==> src/rtl/base3_pkg.sv <==
// Shared definitions for the base-3 converter path: trit codes, FSM encoding, ASCII defaults.
package base3_pkg;

  localparam int unsigned TRIT_W = 2;

  localparam logic [TRIT_W-1:0] TRIT_ZERO = 2'b00;
  localparam logic [TRIT_W-1:0] TRIT_ONE  = 2'b01;
  localparam logic [TRIT_W-1:0] TRIT_TWO  = 2'b10;
  localparam logic [TRIT_W-1:0] TRIT_BAD  = 2'b11;

  localparam logic [7:0] ASCII_ZERO_DEF = 8'h30;
  localparam logic [7:0] ERR_CHAR_DEF   = 8'h3F;

  typedef enum logic [1:0] {
    ST_IDLE = 2'd0,
    ST_SCAN = 2'd1,
    ST_SEND = 2'd2,
    ST_DONE = 2'd3
  } state_e;

endpackage

==> src/rtl/base3_digit_serializer_if.sv <==
// Valid/ready ASCII byte stream with an end-of-frame marker.
interface base3_digit_serializer_if;

  logic [7:0] char_out;
  logic       char_valid;
  logic       char_ready;
  logic       char_last;

  modport master (output char_out, output char_valid, output char_last, input char_ready);
  modport slave  (input char_out, input char_valid, input char_last, output char_ready);

endinterface

==> src/rtl/trit_char_enc.sv <==
// Combinational trit -> ASCII character map; illegal code 2'b11 maps to ERR_CHAR and raises bad_c.
module trit_char_enc
  import base3_pkg::*;
#(
  parameter logic [7:0] ASCII_ZERO = ASCII_ZERO_DEF,
  parameter logic [7:0] ERR_CHAR   = ERR_CHAR_DEF
) (
  input  logic [TRIT_W-1:0] trit,
  output logic [7:0]        ch_c,
  output logic              bad_c
);

  always_comb begin
    bad_c = (trit == TRIT_BAD);
    ch_c  = bad_c ? ERR_CHAR : (ASCII_ZERO + 8'(trit));
  end

endmodule

==> src/rtl/base3_digit_serializer.sv <==
// Captures a packed base-3 word and streams its trits MSB-first as ASCII characters.
// Optional build macro BASE3_ZERO_SUPPRESS_EN skips leading zero trits (at least one is sent).
module base3_digit_serializer
  import base3_pkg::*;
#(
  parameter int unsigned DIGITS     = 16,
  parameter logic [7:0]  ASCII_ZERO = ASCII_ZERO_DEF,
  parameter logic [7:0]  ERR_CHAR   = ERR_CHAR_DEF
) (
  input  logic                     clk,
  input  logic                     rst_n,
  input  logic [TRIT_W*DIGITS-1:0] base3_no,
  input  logic                     load,
  output logic                     busy,
  base3_digit_serializer_if.master char_if,
  output logic                     frame_done,
  output logic                     err
);

  localparam int unsigned WORD_W = TRIT_W * DIGITS;
  localparam int unsigned CNT_W  = $clog2(DIGITS + 1);

  state_e             state_q, state_d;
  logic [WORD_W-1:0]  shreg_q, shreg_d;
  logic [CNT_W-1:0]   cnt_q, cnt_d;
  logic               err_d;
  logic               bad_q;
  logic               hs_c;
  logic [7:0]         enc_ch_c;
  logic               enc_bad_c;

  // Next-state, shift register and counter update
  always_comb begin
    state_d = state_q;
    shreg_d = shreg_q;
    cnt_d   = cnt_q;
    err_d   = err;
    hs_c    = char_if.char_valid && char_if.char_ready;

    case (state_q)
      ST_IDLE: begin
        if (load) begin
          shreg_d = base3_no;
          cnt_d   = CNT_W'(DIGITS);
          err_d   = 1'b0;
`ifdef BASE3_ZERO_SUPPRESS_EN
          state_d = ST_SCAN;
`else
          state_d = ST_SEND;
`endif
        end
      end
`ifdef BASE3_ZERO_SUPPRESS_EN
      ST_SCAN: begin
        if ((shreg_q[WORD_W-1 -: TRIT_W] == TRIT_ZERO) && (cnt_q > CNT_W'(1))) begin
          shreg_d = shreg_q << TRIT_W;
          cnt_d   = cnt_q - CNT_W'(1);
        end else begin
          state_d = ST_SEND;
        end
      end
`endif
      ST_SEND: begin
        if (hs_c) begin
          shreg_d = shreg_q << TRIT_W;
          cnt_d   = cnt_q - CNT_W'(1);
          if (bad_q) err_d = 1'b1;
          if (cnt_q == CNT_W'(1)) state_d = ST_DONE;
        end
      end
      ST_DONE: state_d = ST_IDLE;
      default: state_d = ST_IDLE;
    endcase
  end

  // Encode the trit that will be on top after this edge, so outputs can be registered
  trit_char_enc #(
    .ASCII_ZERO (ASCII_ZERO),
    .ERR_CHAR   (ERR_CHAR)
  ) u_enc (
    .trit  (shreg_d[WORD_W-1 -: TRIT_W]),
    .ch_c  (enc_ch_c),
    .bad_c (enc_bad_c)
  );

  always_ff @(posedge clk or negedge rst_n) begin
    if (!rst_n) begin
      state_q            <= ST_IDLE;
      shreg_q            <= '0;
      cnt_q              <= '0;
      bad_q              <= 1'b0;
      err                <= 1'b0;
      busy               <= 1'b0;
      frame_done         <= 1'b0;
      char_if.char_out   <= '0;
      char_if.char_valid <= 1'b0;
      char_if.char_last  <= 1'b0;
    end else begin
      state_q            <= state_d;
      shreg_q            <= shreg_d;
      cnt_q              <= cnt_d;
      err                <= err_d;
      busy               <= (state_d == ST_SCAN) || (state_d == ST_SEND);
      frame_done         <= (state_d == ST_DONE);
      bad_q              <= (state_d == ST_SEND) && enc_bad_c;
      char_if.char_valid <= (state_d == ST_SEND);
      char_if.char_last  <= (state_d == ST_SEND) && (cnt_d == CNT_W'(1));
      char_if.char_out   <= (state_d == ST_SEND) ? enc_ch_c : 8'h00;
    end
  end

endmodule
==> src/flat_wrapper.sv <==
// flat-port wrapper written by rule: the top's interface ports become plain ports
module base3_digit_serializer_flat import base3_pkg::*;
#(
  parameter int unsigned DIGITS     = 16,
  parameter logic [7:0]  ASCII_ZERO = ASCII_ZERO_DEF,
  parameter logic [7:0]  ERR_CHAR   = ERR_CHAR_DEF
)
  (clk, rst_n, base3_no, load, busy, frame_done, err, char_if_char_out, char_if_char_valid, char_if_char_last, char_if_char_ready);
  base3_digit_serializer_if char_if_i ();
  input  logic clk;
  input  logic rst_n;
  input  logic [TRIT_W*DIGITS-1:0] base3_no;
  input  logic load;
  output logic busy;
  output logic frame_done;
  output logic err;
  output wire logic [$bits(char_if_i.char_out)-1:0] char_if_char_out;
  output wire logic [$bits(char_if_i.char_valid)-1:0] char_if_char_valid;
  output wire logic [$bits(char_if_i.char_last)-1:0] char_if_char_last;
  input wire logic [$bits(char_if_i.char_ready)-1:0] char_if_char_ready;
  assign char_if_char_out = char_if_i.char_out;
  assign char_if_char_valid = char_if_i.char_valid;
  assign char_if_char_last = char_if_i.char_last;
  assign char_if_i.char_ready = char_if_char_ready;
  base3_digit_serializer #(.DIGITS(DIGITS), .ASCII_ZERO(ASCII_ZERO), .ERR_CHAR(ERR_CHAR)) u_core (.clk(clk), .rst_n(rst_n), .base3_no(base3_no), .load(load), .busy(busy), .char_if(char_if_i), .frame_done(frame_done), .err(err));
endmodule
==> config.mk <==
export PLATFORM = asap7
export DESIGN_NAME = base3_digit_serializer_flat
export DESIGN_NICKNAME = d
export VERILOG_FILES = /design/src/rtl/base3_pkg.sv /design/src/rtl/base3_digit_serializer_if.sv /design/src/rtl/trit_char_enc.sv /design/src/rtl/base3_digit_serializer.sv /design/src/flat_wrapper.sv
export SDC_FILE = /design/constraint.sdc
export NUM_CORES = 1
export LEC_CHECK = 0
export BUFFER_PORTS_ARGS = -buffer_cell BUFx2_ASAP7_75t_R
export CAP_MARGIN = 5
export CORE_MARGIN = 2
export CORE_UTILIZATION = 40
export CORNER = WC
export DETAILED_ROUTE_END_ITERATION = 10
export PLACE_DENSITY = 0.77
export RECOVER_POWER = 25
export REMOVE_ABC_BUFFERS = 1
export SLEW_MARGIN = 10
export SYNTH_ARGS = -nofsm -noshare
export SYNTH_HDL_FRONTEND = slang
export SYNTH_SLANG_ARGS = --single-unit
==> constraint.sdc <==
# times in ps, capacitances in fF
create_clock -name clk -period 370 [get_ports clk]
set_input_delay 55.5 -clock clk [delete_from_list [all_inputs] [get_ports clk]]
set_output_delay 55.5 -clock clk [all_outputs]
set_load 1 [all_outputs]
==> run_results.csv, run 1 <==
group,metric,value,unit
floorplanning,core_area,76.52,um^2
clocking,cts-root-buf,"BUFx2",
placement,dp_hpwl,468.1,um
sta,finalHoldViolations,0,
critical_path,crit_type,"register to register",
critical_path,cp-start-kind,"register",
clocking,cts_buffers,5,
finish,multi_input_comb_area,11.01,um^2
yosys,yosysTopAreaCellShare,53.60,%
finish,final_layout_size_suffix_gt1_share,45.03,%
route,m4WireLength,77,um
floorplanning,start_util,41.60,%
floorplanning,fp.dieH,12.92,um
global_route,grt_overflow,0,
finish,antenna_cells,0,
route,via_per_inst,5.872,
yosys,dominantRegCellSynth,"DFFASRHQNx1",
sta,whs,4.294,ps
yosys,ys_warn_count,1,
yosys,syn-cell-area,31.83,um^2
sta,fin_worst_skew,9.452,ps
critical_path,r2r-end,"u_core.char_if.char_out[3]",
route,drc_errors,0,
floorplanning,dieArea,166.9,um^2
sta,rsz0062_at_grt,"yes",
yosys,synth_top_area_cell,"DFFASRHQNx1",
route,drt_pass1_iterations,4,
clocking,path_clk_slew,67,ps
yosys,synth_cells,210,
floorplanning,fp.dieW,12.92,um
critical_path,path_max_fanout,9,
yosys,synth.avg_cell_area,0.1516,um^2
finish,syn_to_final_growth,33.90,%
sta,fmax,2.725,GHz
critical_path,crit_required,425,ps
placement,gp_congestion,0.5616,
placement,portBuffers,46,
power,power.density,9219,mW/mm^2
route,ant_nets,0,
run,cap_violations,0,
global_route,grt_pass1_wl,1022,um
global_route,grt_max_degree,26,
floorplanning,io_pins,49,
critical_path,rr_worst_depth,6,
route,drt-initial-drc-count,128,
finish,final_cell_area,42.62,um^2
clocking,numClockSinks,45,
route,top_layer_used,"M5",
sta,drv_slew,0,
critical_path,arrival,422,ps
yosys,synth_cell_types,27,
clocking,cts_max_level,2,
min_path,hold_path_class,"input pin to async pin",
sta,setup_viol,0,
clocking,cts_tree,"built",
power,ir_drop,2.291,mV
yosys,async_flop_share,100.0,%
placement,place_area,38.64,um^2
route,wl,624,um
sta,min_period,367.0,ps
outcome,status,"completed",
yosys,ys_seq_area_share,53.60,%
global_route,grt_pass1_vias,2184,
yosys,synthTopCellsByArea,"DFFASRHQNx1 54%, AO221x1 14%, AND2x2 9.6%, INVx1 6.0%, BUFx2 3.4%",
critical_path,rr_startpoint,"u_core.state_q[1]",
route,wl_per_cell,1.537,um
route,via_count,2384,
yosys,synth_seq_cells,45,
route,dr_wl_m3,268,um
sta,slew-limit-headroom,55.13,%
finish,seqCellArea,17.06,um^2
floorplanning,placementRows,32,
power,power_leakage,422.7,nW
sta,max_slew.worst_pin.slew,143.6,ps
critical_path,rrSetupSlack,3,ps
sta,post-route-period-util,99.19,%
finish,nNetsFinal,377,
clocking,worstSkewPairLatency,83,ps
finish,final_common_cell,"BUFx2",
critical_path,end_kind,"register",
finish,layout_common_cells,"95 x BUFx2, 45 x DFFASRHQNx1, 45 x TIEHIx1",
route,wl_m2,252,um
global_route,grtUsageTotal,4.634,%
clocking,clock_path_buffers,2,
finish,fillers,418,
-- report_power, final --
group	total (W)	switching (W)	internal [W]	leakage [nW]
clock network	0.0000567	0.0000365	0.0000202	10.5
logic	0.000176	0.0000814	0.0000947	320
registers	0.000160	0.0000139	0.000146	92.0
-- repair_timing --
action,4_1_cts,5_1_grt
setup endpoints to repair,32,20
pin swaps,4,7
gates resized for setup,4,3
endpoints found under the hold margin,45,7
hold buffers,25,7
setup buffers,4,3
-- area by class of cell --
class	instances	share of cell area, %
flip-flops and latches	45	40.03
clock buffers	6	1.266
tie cells	47	4.824
multi-input cells	97	25.83
inverters	45	4.687
repair buffers	100	18.61
well taps	64	4.379
clock inverters	2	0.3763
-- state kept, by name, indices dropped and copies added (netlist names) --
name / cells
u_core.char_if.char_last: 1
u_core.char_if.char_out: 4
u_core.cnt_q: 5
u_core.err: 1
u_core.frame_done: 1
u_core.shreg_q: 32
u_core.state_q: 1
-- through the flow --
stage	TNS, ps	utilization, %	std cells	setup WS [ps]	power, W
floorplan	-5531	-	234	-180.6	0.0002794
global placement	-7.673	50.50	359	-7.673	0.0003234
detailed placement	-22.22	50.50	359	-13.80	0.0003261
CTS	-1.127	54.40	396	-1.127	0.0003874
global route	-16.72	55.70	406	-5.914	0.0004089
finish	0	55.70	406	3.011	0.0003929
-- logic make-up (layout without fill, tap and decap cells) --
group / Yosys count / after routing / share of synthesized area [%]
AOI/OAI and AO/OA: 40 / 40 / 17.45
buffers and inverters: 66 / 153 / 11.91
DFF: 45 / 45 / 53.60
other: 2 / 47 / 0.2749
and+or+nand+nor: 57 / 57 / 16.77
-- how the worst max path moves through the flow --
stage / start / to / slack [ps] / cells past startpoint
3_3_place_gp: u_core.frame_done / u_core.char_if.char_out[3] / -8 / 4
3_5_place_dp: u_core.frame_done / u_core.char_if.char_out[3] / -14 / 4
4_1_cts: u_core.state_q[1] / u_core.char_if.char_out[3] / -1 / 6
5_1_grt: u_core.state_q[1] / u_core.char_if.char_out[3] / -6 / 6
6_report: u_core.state_q[1] / u_core.char_if.char_out[3] / 3 / 6
2_1_floorplan: u_core.state_q[1] / u_core.char_if.char_out[1] / -181 / 5
-- metal layers --
metal | GRT usage [%] | up-vias
M6 | 0 | 0
M7 | 0 | -
M4 | 2.153 | 21
M2 | 10.77 | 1289
M5 | 1.666 | 0
M3 | 8.273 | 177
M1 | - | 897
-- cells in the mapped netlist, drive strengths merged (4+ instances only) --
cell type  instances
AND2              35
AND4               4
INV               45
AND3               5
NAND2              4
AO21               4
BUF               21
DFFASRHQN         45
AO221             30
NOR2               4
-- worst max-delay path, stage by stage, from the launching register on --
cell,delay (ps)
DFFASRHQNx1,119
NOR2x1,32
AND3x4,51
BUFx12f,29
AND2x2,28
AO221x1,35
AND3x2,44
No activity file was read; power rests on OpenSTA's default activity.
==> inputs of run 2 (changes only) <==
--- a/config.mk
+++ b/config.mk
@@ -5,7 +5,7 @@
 export SDC_FILE = /design/constraint.sdc
 export NUM_CORES = 1
 export LEC_CHECK = 0
-export BUFFER_PORTS_ARGS = -buffer_cell BUFx2_ASAP7_75t_R
+export BUFFER_PORTS_ARGS = -buffer_cell BUFx4_ASAP7_75t_R
 export CAP_MARGIN = 5
 export CORE_MARGIN = 2
 export CORE_UTILIZATION = 40
==> run_results.csv, run 2 (same netlist as run 1, synthesis figures left out) <==
group,metric,value,unit
critical_path,rr_startpoint,"u_core.frame_done",
critical_path,crit_slowest_cell,"DFFASRHQNx1",
clocking,path_clk_slew,60,ps
critical_path,crit_type,"register to register",
sta,whs,12.56,ps
finish,largest_register_ffs,32,
placement,portBuffers,46,
route,via_per_inst,5.862,
floorplanning,start_util,41.60,%
finish,top_regs,"u_core.shreg_q (32), u_core.cnt_q (5), u_core.char_if.char_out (4)",
finish,final_layout_size_suffix_gt1_share,40.06,%
global_route,grt_pass1_wl,989,um
global_route,grt_max_degree,46,
critical_path,crit_required,426,ps
clocking,worstSkewPairLatency,82,ps
sta,fin_worst_skew,7.391,ps
critical_path,cp-start-kind,"register",
sta,finalHoldViolations,0,
critical_path,path_max_fanout,8,
clocking,clock_path_buffers,2,
sta,fmax,2.714,GHz
route,drc_errors,0,
clocking,numClockSinks,45,
finish,layout_common_cells,"45 x BUFx4, 45 x DFFASRHQNx1, 45 x TIEHIx1",
route,top_layer_used,"M5",
power,power.density,9505,mW/mm^2
power,ir_drop,2.442,mV
finish,seqCellArea,17.06,um^2
floorplanning,core_area,76.52,um^2
finish,antenna_cells,0,
route,drt-initial-drc-count,98,
sta,min_period,368.4,ps
outcome,status,"completed",
sta,setup_viol,0,
sta,max_slew.worst_pin.slew,296.0,ps
route,via_count,2204,
critical_path,path_cells,"AND3x2 -> BUFx6f -> AND2x2 -> AO221x1 -> AND3x2",
placement,placedCellCount,361,
critical_path,cp-startpoint,"u_core.frame_done",
global_route,grt_pass1_vias,2034,
sta,slew-limit-headroom,7.489,%
finish,fillers,393,
clocking,cts_buffers,5,
critical_path,rr_worst_depth,5,
critical_path,cp_common_cell,"AND3x2",
run,cap_violations,0,
sta,drv_slew,0,
route,wl_per_cell,1.612,um
critical_path,arrival,425,ps
clocking,cts_max_level,2,
critical_path,end_kind,"register",
route,wl,606,um
route,m4WireLength,81,um
clocking,cts_tree,"built",
finish,syn_to_final_growth,30.19,%
power,power_leakage,425.3,nW
placement,gp_congestion,0.5260,
finish,post_layout_nonfiller_instances,376,
floorplanning,io_pins,49,
sta,post-route-period-util,99.57,%
route,drt_pass1_iterations,4,
critical_path,critPathMaxStageDelay,128,ps
critical_path,cp-endpoint,"u_core.char_if.char_out[3]",
route,wl_m2,226,um
floorplanning,dieArea,166.9,um^2
floorplanning,fp.dieH,12.92,um
global_route,grtUsageTotal,4.589,%
min_path,hold_path_class,"input pin to register",
route,ant_nets,0,
placement,dp_hpwl,465.6,um
finish,nNetsFinal,347,
floorplanning,fp.dieW,12.92,um
min_path,min_from,"base3_no[11]",
critical_path,rrSetupSlack,2,ps
finish,regMostFlops,"u_core.shreg_q",
finish,multi_input_comb_area,10.91,um^2
critical_path,r2r-end,"u_core.char_if.char_out[3]",
global_route,grt_overflow,0,
floorplanning,placementRows,32,
clocking,cts-root-buf,"BUFx2",
route,dr_wl_m3,273,um
sta,rsz0062_at_grt,"yes",
-- run 2: cell type report --
cell class,count,share of cell area [%]
Clock buffer,7,1.478
Clock inverter,1,0.1759
Inverter,45,4.856
Multi-Input combinational cell,97,26.32
Sequential cell,45,41.17
Tap cell,64,4.504
Tie cell,47,4.961
Timing Repair Buffer,70,16.54
-- run 2: what timing repair did --
action	CTS	global route
pin swaps	3	2
hold buffers	1	2
hold endpoints to repair	45	2
resized for setup	1	3
endpoints found under the setup margin	28	28
setup buffers	4	0
-- run 2: critical path, delay by kind of cell, from the launching register on --
| family | cells | cell delay (ps) |
|---|---|---|
| AO/OA/AOI/OAI | 1 | 36 |
| flip-flops | 1 | 128 |
| AND/OR/NAND/NOR | 3 | 142 |
| buffers and inverters | 1 | 36 |
-- run 2: metrics by stage --
step                      area, um^2  total power (W)  utilization [%]  worst slack [ps]  setup TNS (ps)
after floorplan                32.00        0.0002794                -            -180.6           -5531
after global placement         40.10        0.0003346            52.40            -2.026          -3.563
after detailed placement       40.10        0.0003375            52.40            -6.654          -12.14
after CTS                      41.17        0.0003933            53.81             2.231               0
after global routing           41.44        0.0004111            54.15            -7.917          -13.17
final                          41.44        0.0003939            54.15             1.573               0
-- run 2: how the worst min path moves through the flow --
stage	depth (start not counted)	slack [ps]	to
4_1_cts	2	3	u_core.shreg_q[1]
5_1_grt	2	2	u_core.shreg_q[9]
3_3_place_gp	1	85	u_core.err
6_report	2	13	u_core.shreg_q[11]
3_5_place_dp	1	87	u_core.err
2_1_floorplan	0	27	u_core.char_if.char_last
-- run 2: where the power goes --
part / total [W] / switching [W] / internal (W)
registers: 0.000160 / 0.0000143 / 0.000146
clock network: 0.0000555 / 0.0000346 / 0.0000210
logic: 0.000178 / 0.0000800 / 0.0000978
total: 0.000394 / 0.000129 / 0.000265
-- run 2: metal layers --
| metal | global-route usage, % | up-vias |
|---|---|---|
| M1 | - | 837 |
| M2 | 10.26 | 1202 |
| M3 | 8.327 | 141 |
| M4 | 2.392 | 24 |
| M5 | 1.666 | 0 |
| M6 | 0 | 0 |
| M7 | 0 | - |
